[src/rtl/mult.sv]
// Iterative radix-2 Booth signed multiplier.
// Takes one Booth step per clock, so a product is ready WIDTH+1 clocks after
// start is sampled. The operands are held in internal registers, so A and B
// are free to change once the capture edge has passed.
module mult #(
    parameter int WIDTH = 8
) (
    input  logic                 clk,
    input  logic                 rst_n,
    input  logic                 start,
    input  logic [WIDTH-1:0]     A,
    input  logic [WIDTH-1:0]     B,
    output logic [2*WIDTH-1:0]   C,
    output logic                 busy,
    output logic                 done
);

    // The step counter has to hold values up to WIDTH-1.
    localparam int CW = $clog2(WIDTH) + 1;
    localparam logic [CW-1:0] LASTSTEP = CW'(WIDTH - 1);

    typedef enum logic [1:0] {
        IDLE   = 2'd0,
        RUN    = 2'd1,
        FINISH = 2'd2
    } state_t;

    state_t state;
    state_t nextstate;

    // The accumulator and the multiplicand are one bit wider than the operands,
    // so subtracting the most negative value cannot overflow.
    logic [WIDTH:0]    acc;
    logic [WIDTH:0]    mcand;
    logic [WIDTH-1:0]  mplier;
    logic              qm1;
    logic [CW-1:0]     cnt;

    logic              load;
    logic              step;
    logic              finish;

    logic [WIDTH:0]    sum;
    logic [WIDTH:0]    accnext;
    logic [WIDTH-1:0]  mpliernext;
    logic              qm1next;

    // State register. Reset forces IDLE, which aborts any operation in progress.
    always_ff @(posedge clk) begin
        if (!rst_n) begin
            state <= IDLE;
        end else begin
            state <= nextstate;
        end
    end

    // Next-state decode and datapath controls. start is only looked at in IDLE.
    always_comb begin
        nextstate = state;
        load      = 1'b0;
        step      = 1'b0;
        finish    = 1'b0;
        busy      = 1'b0;
        case (state)
            IDLE: begin
                if (start) begin
                    load      = 1'b1;
                    nextstate = RUN;
                end
            end
            RUN: begin
                busy = 1'b1;
                step = 1'b1;
                if (cnt == LASTSTEP) begin
                    nextstate = FINISH;
                end
            end
            FINISH: begin
                busy      = 1'b1;
                finish    = 1'b1;
                nextstate = IDLE;
            end
            default: begin
                nextstate = IDLE;
            end
        endcase
    end

    // One Booth step. The pair {q0, q-1} selects subtract, add or no-op, and
    // an arithmetic shift right of {acc, mplier, q-1} follows.
    always_comb begin
        sum = acc;
        case ({mplier[0], qm1})
            2'b10:   sum = acc - mcand;
            2'b01:   sum = acc + mcand;
            default: sum = acc;
        endcase
        accnext    = {sum[WIDTH], sum[WIDTH:1]};
        mpliernext = {sum[0], mplier[WIDTH-1:1]};
        qm1next    = mplier[0];
    end

    // Datapath registers. Operands are captured on the load edge, and C plus
    // the done pulse update only on the FINISH edge.
    always_ff @(posedge clk) begin
        if (!rst_n) begin
            acc    <= '0;
            mcand  <= '0;
            mplier <= '0;
            qm1    <= 1'b0;
            cnt    <= '0;
            C      <= '0;
            done   <= 1'b0;
        end else begin
            done <= 1'b0;
            if (load) begin
                mcand  <= {A[WIDTH-1], A};
                mplier <= B;
                acc    <= '0;
                qm1    <= 1'b0;
                cnt    <= '0;
            end else if (step) begin
                acc    <= accnext;
                mplier <= mpliernext;
                qm1    <= qm1next;
                cnt    <= cnt + 1'b1;
            end else if (finish) begin
                C    <= {acc[WIDTH-1:0], mplier};
                done <= 1'b1;
            end
        end
    end

endmodule

[config.mk]
export PLATFORM = ihp-sg13g2
export DESIGN_NAME = mult
export DESIGN_NICKNAME = d
export VERILOG_FILES = /design/src/rtl/mult.sv
export SDC_FILE = /design/constraint.sdc
export NUM_CORES = 1
export LEC_CHECK = 0
export ABC_AREA = 0
export BUFFER_PORTS_ARGS = -buffer_cell sg13g2_buf_4
export CORE_UTILIZATION = 25
export CTS_BUF_LIST = sg13g2_buf_4 sg13g2_buf_8
export CTS_CLUSTER_SIZE = 8
export DETAILED_ROUTE_END_ITERATION = 10
export SLEW_MARGIN = 20
export SYNTH_ARGS = -nofsm -noshare
export SYNTH_HDL_FRONTEND = slang
export SYNTH_SLANG_ARGS = --single-unit
[constraint.sdc]
create_clock -name clk -period 2.6 [get_ports clk]
set_input_delay 0 -clock clk [delete_from_list [all_inputs] [get_ports clk]]
set_output_delay 0 -clock clk [all_outputs]
set_load 0.005 [all_outputs]
# Word level (Yosys, flattened, before mapping)
# Cells that the tools add are included.
# classes
eq_ne,7
n_mux,12
addsub,3
n_reduce_logical,7
bitwise,3
# op_table
op,count
9-bit one-hot mux with 2 select lines,1
8-bit two-way mux,2
8-bit by 8-bit adder with 9-bit output,1
8-bit by 8-bit subtractor with 9-bit output,1
1-bit two-way mux,6
"4-bit by 1-bit adder with 4-bit output, second input constant",1
"2-bit by 1-bit == test with 1-bit output, second input constant",2
"2-bit == test, second input constant",2
"4-bit by 3-bit == test with 1-bit output, second input constant",1
2-bit two-way mux,2
"2-bit != test, second input constant",2
2-bit one-hot mux with 2 select lines,1
2-bit OR reduction,2
1-bit NOT,3
3-bit AND reduction,1
3-bit OR reduction,1
2-bit logical NOT,1
2-bit AND reduction,1
2-bit nonzero test,1
# totals
wordCells,40
output_inout_bits,18
reg_bits,48
input_bits,19

# Depth between registers and ports, before layout
# logic_depth
word_depth,4
depth_mapped,10

# Worst setup path after synthesis
# OpenSTA, ideal clock, no wires.
# synth_path
kind,flip-flop to flip-flop
from,reg mplier[0]
to,reg acc[6]
stages_incl_launch_ff,11
n_path_buf,1
slack_ps,895
setup_ps,135
t_arrival_ps,1570
period_less_slack_ps,1705
required_ps,2465
path_cell_list,dfrbpq_1 > nand2b_1 > buf_8 > nor3_1 > nor4_1 > a221oi_1 > and3_1 > nor4_2 > o21ai_1 > mux2_1 > nor4_2
# synth_via
elab_chain_cells,2
elab_cells_between_ends,3
cone_classes,eq/ne (2); mux (1)
# synth_lines
item,line,source
start: declaration,35,logic [WIDTH-1:0] mplier;
start signal: assignment,124,mplier <= mpliernext;
2-bit by 1-bit == test with 1-bit output or 2-bit == test (tied branches),93,"case ({mplier[0], qm1})"
9-bit one-hot mux with 2 select lines *,93,
end signal: assignment,123,acc <= accnext;
end: declaration,33,logic [WIDTH:0] acc;
# Every way passes the cells marked *; elsewhere a longest branch is shown, timed or not.
# A chain may end at the register's enable or synchronous reset.

# Final worst setup path
# layout_path
from,reg mcand[1]
to,reg acc[6]
# layout_via
elab_chain_cells,2
elab_cells_between_ends,3
cone_classes,add/sub (2); mux (1)
# layout_lines
item,line,source
start: declaration,34,logic [WIDTH:0] mcand;
start signal: assignment,117,"mcand <= {A[WIDTH-1], A};"
8-bit by 8-bit adder with 9-bit output or 8-bit by 8-bit subtractor with 9-bit output (tied branches),"95, 94",
9-bit one-hot mux with 2 select lines *,93,
# Marks and branches as above.

==> flow_metrics.env <==
export IMPL_status="finished clean"
export IMPL_first_global_vias=2783
export IMPL_h_tree_depth=3
export IMPL_drive_gt1_frac=0.105
export IMPL_nets=489
export IMPL_vias_per_cell=5.73
export IMPL_wl_metal4_um=394
export IMPL_num_tap_cells=0
export IMPL_fillerInstances=1432
export IMPL_gp_congestion=0.492
export IMPL_cts_clk_slew_worst_paths_ns=0.03
export IMPL_cts_setup_buffers=0
export IMPL_path_class="reg -> reg"
export IMPL_netlist_area_um2=5310
export IMPL_end_kind="register"
export IMPL_area_growth_pct=21.9
export IMPL_hold_depth=3
export IMPL_drtPass1Iterations=4
export IMPL_slew_viol_final=0
export IMPL_grt_max_degree=9
export IMPL_yosysSeqAreaShare=0.443
export IMPL_hold_viol_final=0
export IMPL_postSynthCellCount=364
export IMPL_power_mw=1.68
export IMPL_p_per_area_nw_per_um2=259
export IMPL_rr_worst_depth=9
export IMPL_row_count=38
export IMPL_tritoncts="done"
export IMPL_tightest_slew_ns=0.372
export IMPL_fin_worst_skew_ns=0.00331
export IMPL_clk_path_buf_depth=2
export IMPL_hp_class="in -> reg"
export IMPL_grt_ovfl_total=0
export IMPL_worstPathArrival_ns=2.10
export IMPL_placeableCoreArea_um2=20900
export IMPL_rsz0062_at_grt="no"
export IMPL_io_buffers=36
export IMPL_period_minus_slack_ns=2.06
export IMPL_ios=37
export IMPL_cts_buffers=9
export IMPL_ir_drop_mv=2.89
export IMPL_drv_fanout=0
export IMPL_start_util=0.254
export IMPL_clkSinkCount=48
export IMPL_n_antenna_cell=0
export IMPL_maxCapViolCount=0
export IMPL_drt_iter0_drc=143
export IMPL_synth_avg_cell_area_um2=14.6
export IMPL_finalSetupViolations=0
export IMPL_layout_common_cells="dfrbpq_1 (48), tiehi (48), nand2_1 (48)"
export IMPL_ys_warnings_count=1
export IMPL_vias=2682
export IMPL_clk_latency_ns=0.18
export IMPL_die_w_um=181
export IMPL_fmax_ghz=0.485
export IMPL_cp_start_kind="register"
export IMPL_drt_antenna_violating_nets=0
export IMPL_slew_headroom=0.851
export IMPL_p_leak_nw=920
export IMPL_dp_hpwl_um=7980
export IMPL_root_buffer="buf_8"
export IMPL_die_h_um=181
export IMPL_cts_repair_resized=0
export IMPL_wl_metal2_um=5330
export IMPL_drc=0
export IMPL_hold_buffers=6
export IMPL_critPathRequiredTime_ns=2.64
export IMPL_synth_cell_types=33
export IMPL_dr_wl_metal3_um=4330
export IMPL_fin_tns_setup_ns=0
export IMPL_period_share=0.793
export IMPL_wl_per_cell_um=21.5
export IMPL_die_area_um2=32700
export IMPL_drt_wl_total_um=10100
export IMPL_crit_fanout=8
export IMPL_grt_util_all_layers=0.0436
export IMPL_grt_antenna_before_repair=0
export IMPL_grt_pass1_wl_um=17000
export IMPL_ys_ff_latch=48
-- cells by family after synthesis --
| kind of cell | count (synthesis) | synth area share |
|---|---|---|
| simple gates | 175 | 0.290 |
| compound gates | 86 | 0.158 |
| flops | 48 | 0.443 |
| buf+inv | 36 | 0.0574 |
| xor+xnor | 15 | 0.0410 |
| mux | 3 | 0.0102 |
| other cells | 1 | 0.00137 |
-- sequential cells by signal, indices dropped and copies added (netlist names) --
signal / count
acc: 8
cnt: 4
C: 16
state: 2
done: 1
mcand: 8
qm1: 1
mplier: 8
-- per-stage QoR --
| stage | hold WS (ns) | setup slack (ns) | cell area [µm²] | cells | util |
|---|---|---|---|---|---|
| final | 0.00414 | 0.539 | 6480 | 468 | 0.310 |
| after global routing | 0.00517 | 0.353 | 6480 | 468 | 0.310 |
| after CTS | 0.000654 | 0.563 | 6460 | 467 | 0.309 |
| after detailed placement | 0.167 | 0.567 | 6150 | 452 | 0.295 |
| after global placement | 0.166 | 0.679 | 6150 | 452 | 0.295 |
| after floorplan | 0.0865 | 0.895 | 5660 | 411 | - |
-- worst paths after layout --
path | from | endpoint | slack [ns]
hold / removal | A[2] | mcand[2]$_SDFFE_PN0P_ | 0.004
setup reg to reg | mcand[1]$_SDFFE_PN0P_ | acc[6]$_SDFFE_PP0P_ | 0.54
hold reg to reg | acc[2]$_SDFFE_PP0P_ | C[10]$_SDFFE_PN0P_ | 0.30
setup / recovery | mcand[1]$_SDFFE_PN0P_ | acc[6]$_SDFFE_PP0P_ | 0.54
-- power breakdown --
part           switching (mW)  internal [mW]
Combinational           0.108         0.0846
Clock                   0.184          0.254
Sequential             0.0163           1.03
-- worst max-delay path: stages (launching register included) --
cell      delay (ns)
dfrbpq_1        0.23
buf_1           0.17
nor3_1          0.25
o21ai_1         0.10
a221oi_1        0.34
and3_1          0.23
nor4_2          0.07
o21ai_1         0.20
mux2_1          0.22
nor4_2          0.13
-- cells in the mapped netlist --
cell type / count / area share
and2_1: 8 / 0.014
xnor2_1: 10 / 0.027
dfrbpq_1: 48 / 0.44
buf_8: 2 / 0.0089
a22oi_1: 14 / 0.029
tiehi: 1 / 0.0014
and3_1: 2 / 0.0048
or3_1: 3 / 0.0072
nor4_1: 4 / 0.0082
nor2_1: 30 / 0.041
nand2_1: 48 / 0.066
nor3_1: 14 / 0.024
mux2_1: 3 / 0.010
nand4_1: 6 / 0.012
and4_1: 1 / 0.0027
nor2b_1: 8 / 0.014
or4_1: 2 / 0.0055
buf_4: 3 / 0.0082
nand3_1: 6 / 0.010
nand3b_1: 2 / 0.0048
a21o_1: 2 / 0.0048
and3_2: 1 / 0.0024
buf_1: 17 / 0.023
nor4_2: 2 / 0.0082
o21ai_1: 20 / 0.034
buf_2: 4 / 0.0068
nor2b_2: 1 / 0.0024
xor2_1: 5 / 0.014
or2_1: 6 / 0.010
a221oi_1: 5 / 0.014
inv_1: 10 / 0.010
nand2b_1: 31 / 0.053
a21oi_1: 45 / 0.077
-- layout make-up --
type | instances | area [µm²] | share of cell area
inverters | 10 | 54.4 | 0.00840
multi-input cells | 279 | 2650 | 0.409
repair buffers | 74 | 862 | 0.133
clock buffers | 9 | 212 | 0.0328
flip-flops and latches | 48 | 2350 | 0.363
tie cells | 48 | 348 | 0.0538
-- layer usage --
layer   track usage  share of wire  vias to the layer above
Metal1            -              -                     1455
Metal2        0.112           0.53                     1157
Metal3       0.0673           0.43                       70
Metal4     0.000820          0.039                        0
Metal5            0              0                        -
Power figures use the tool's default switching activity.
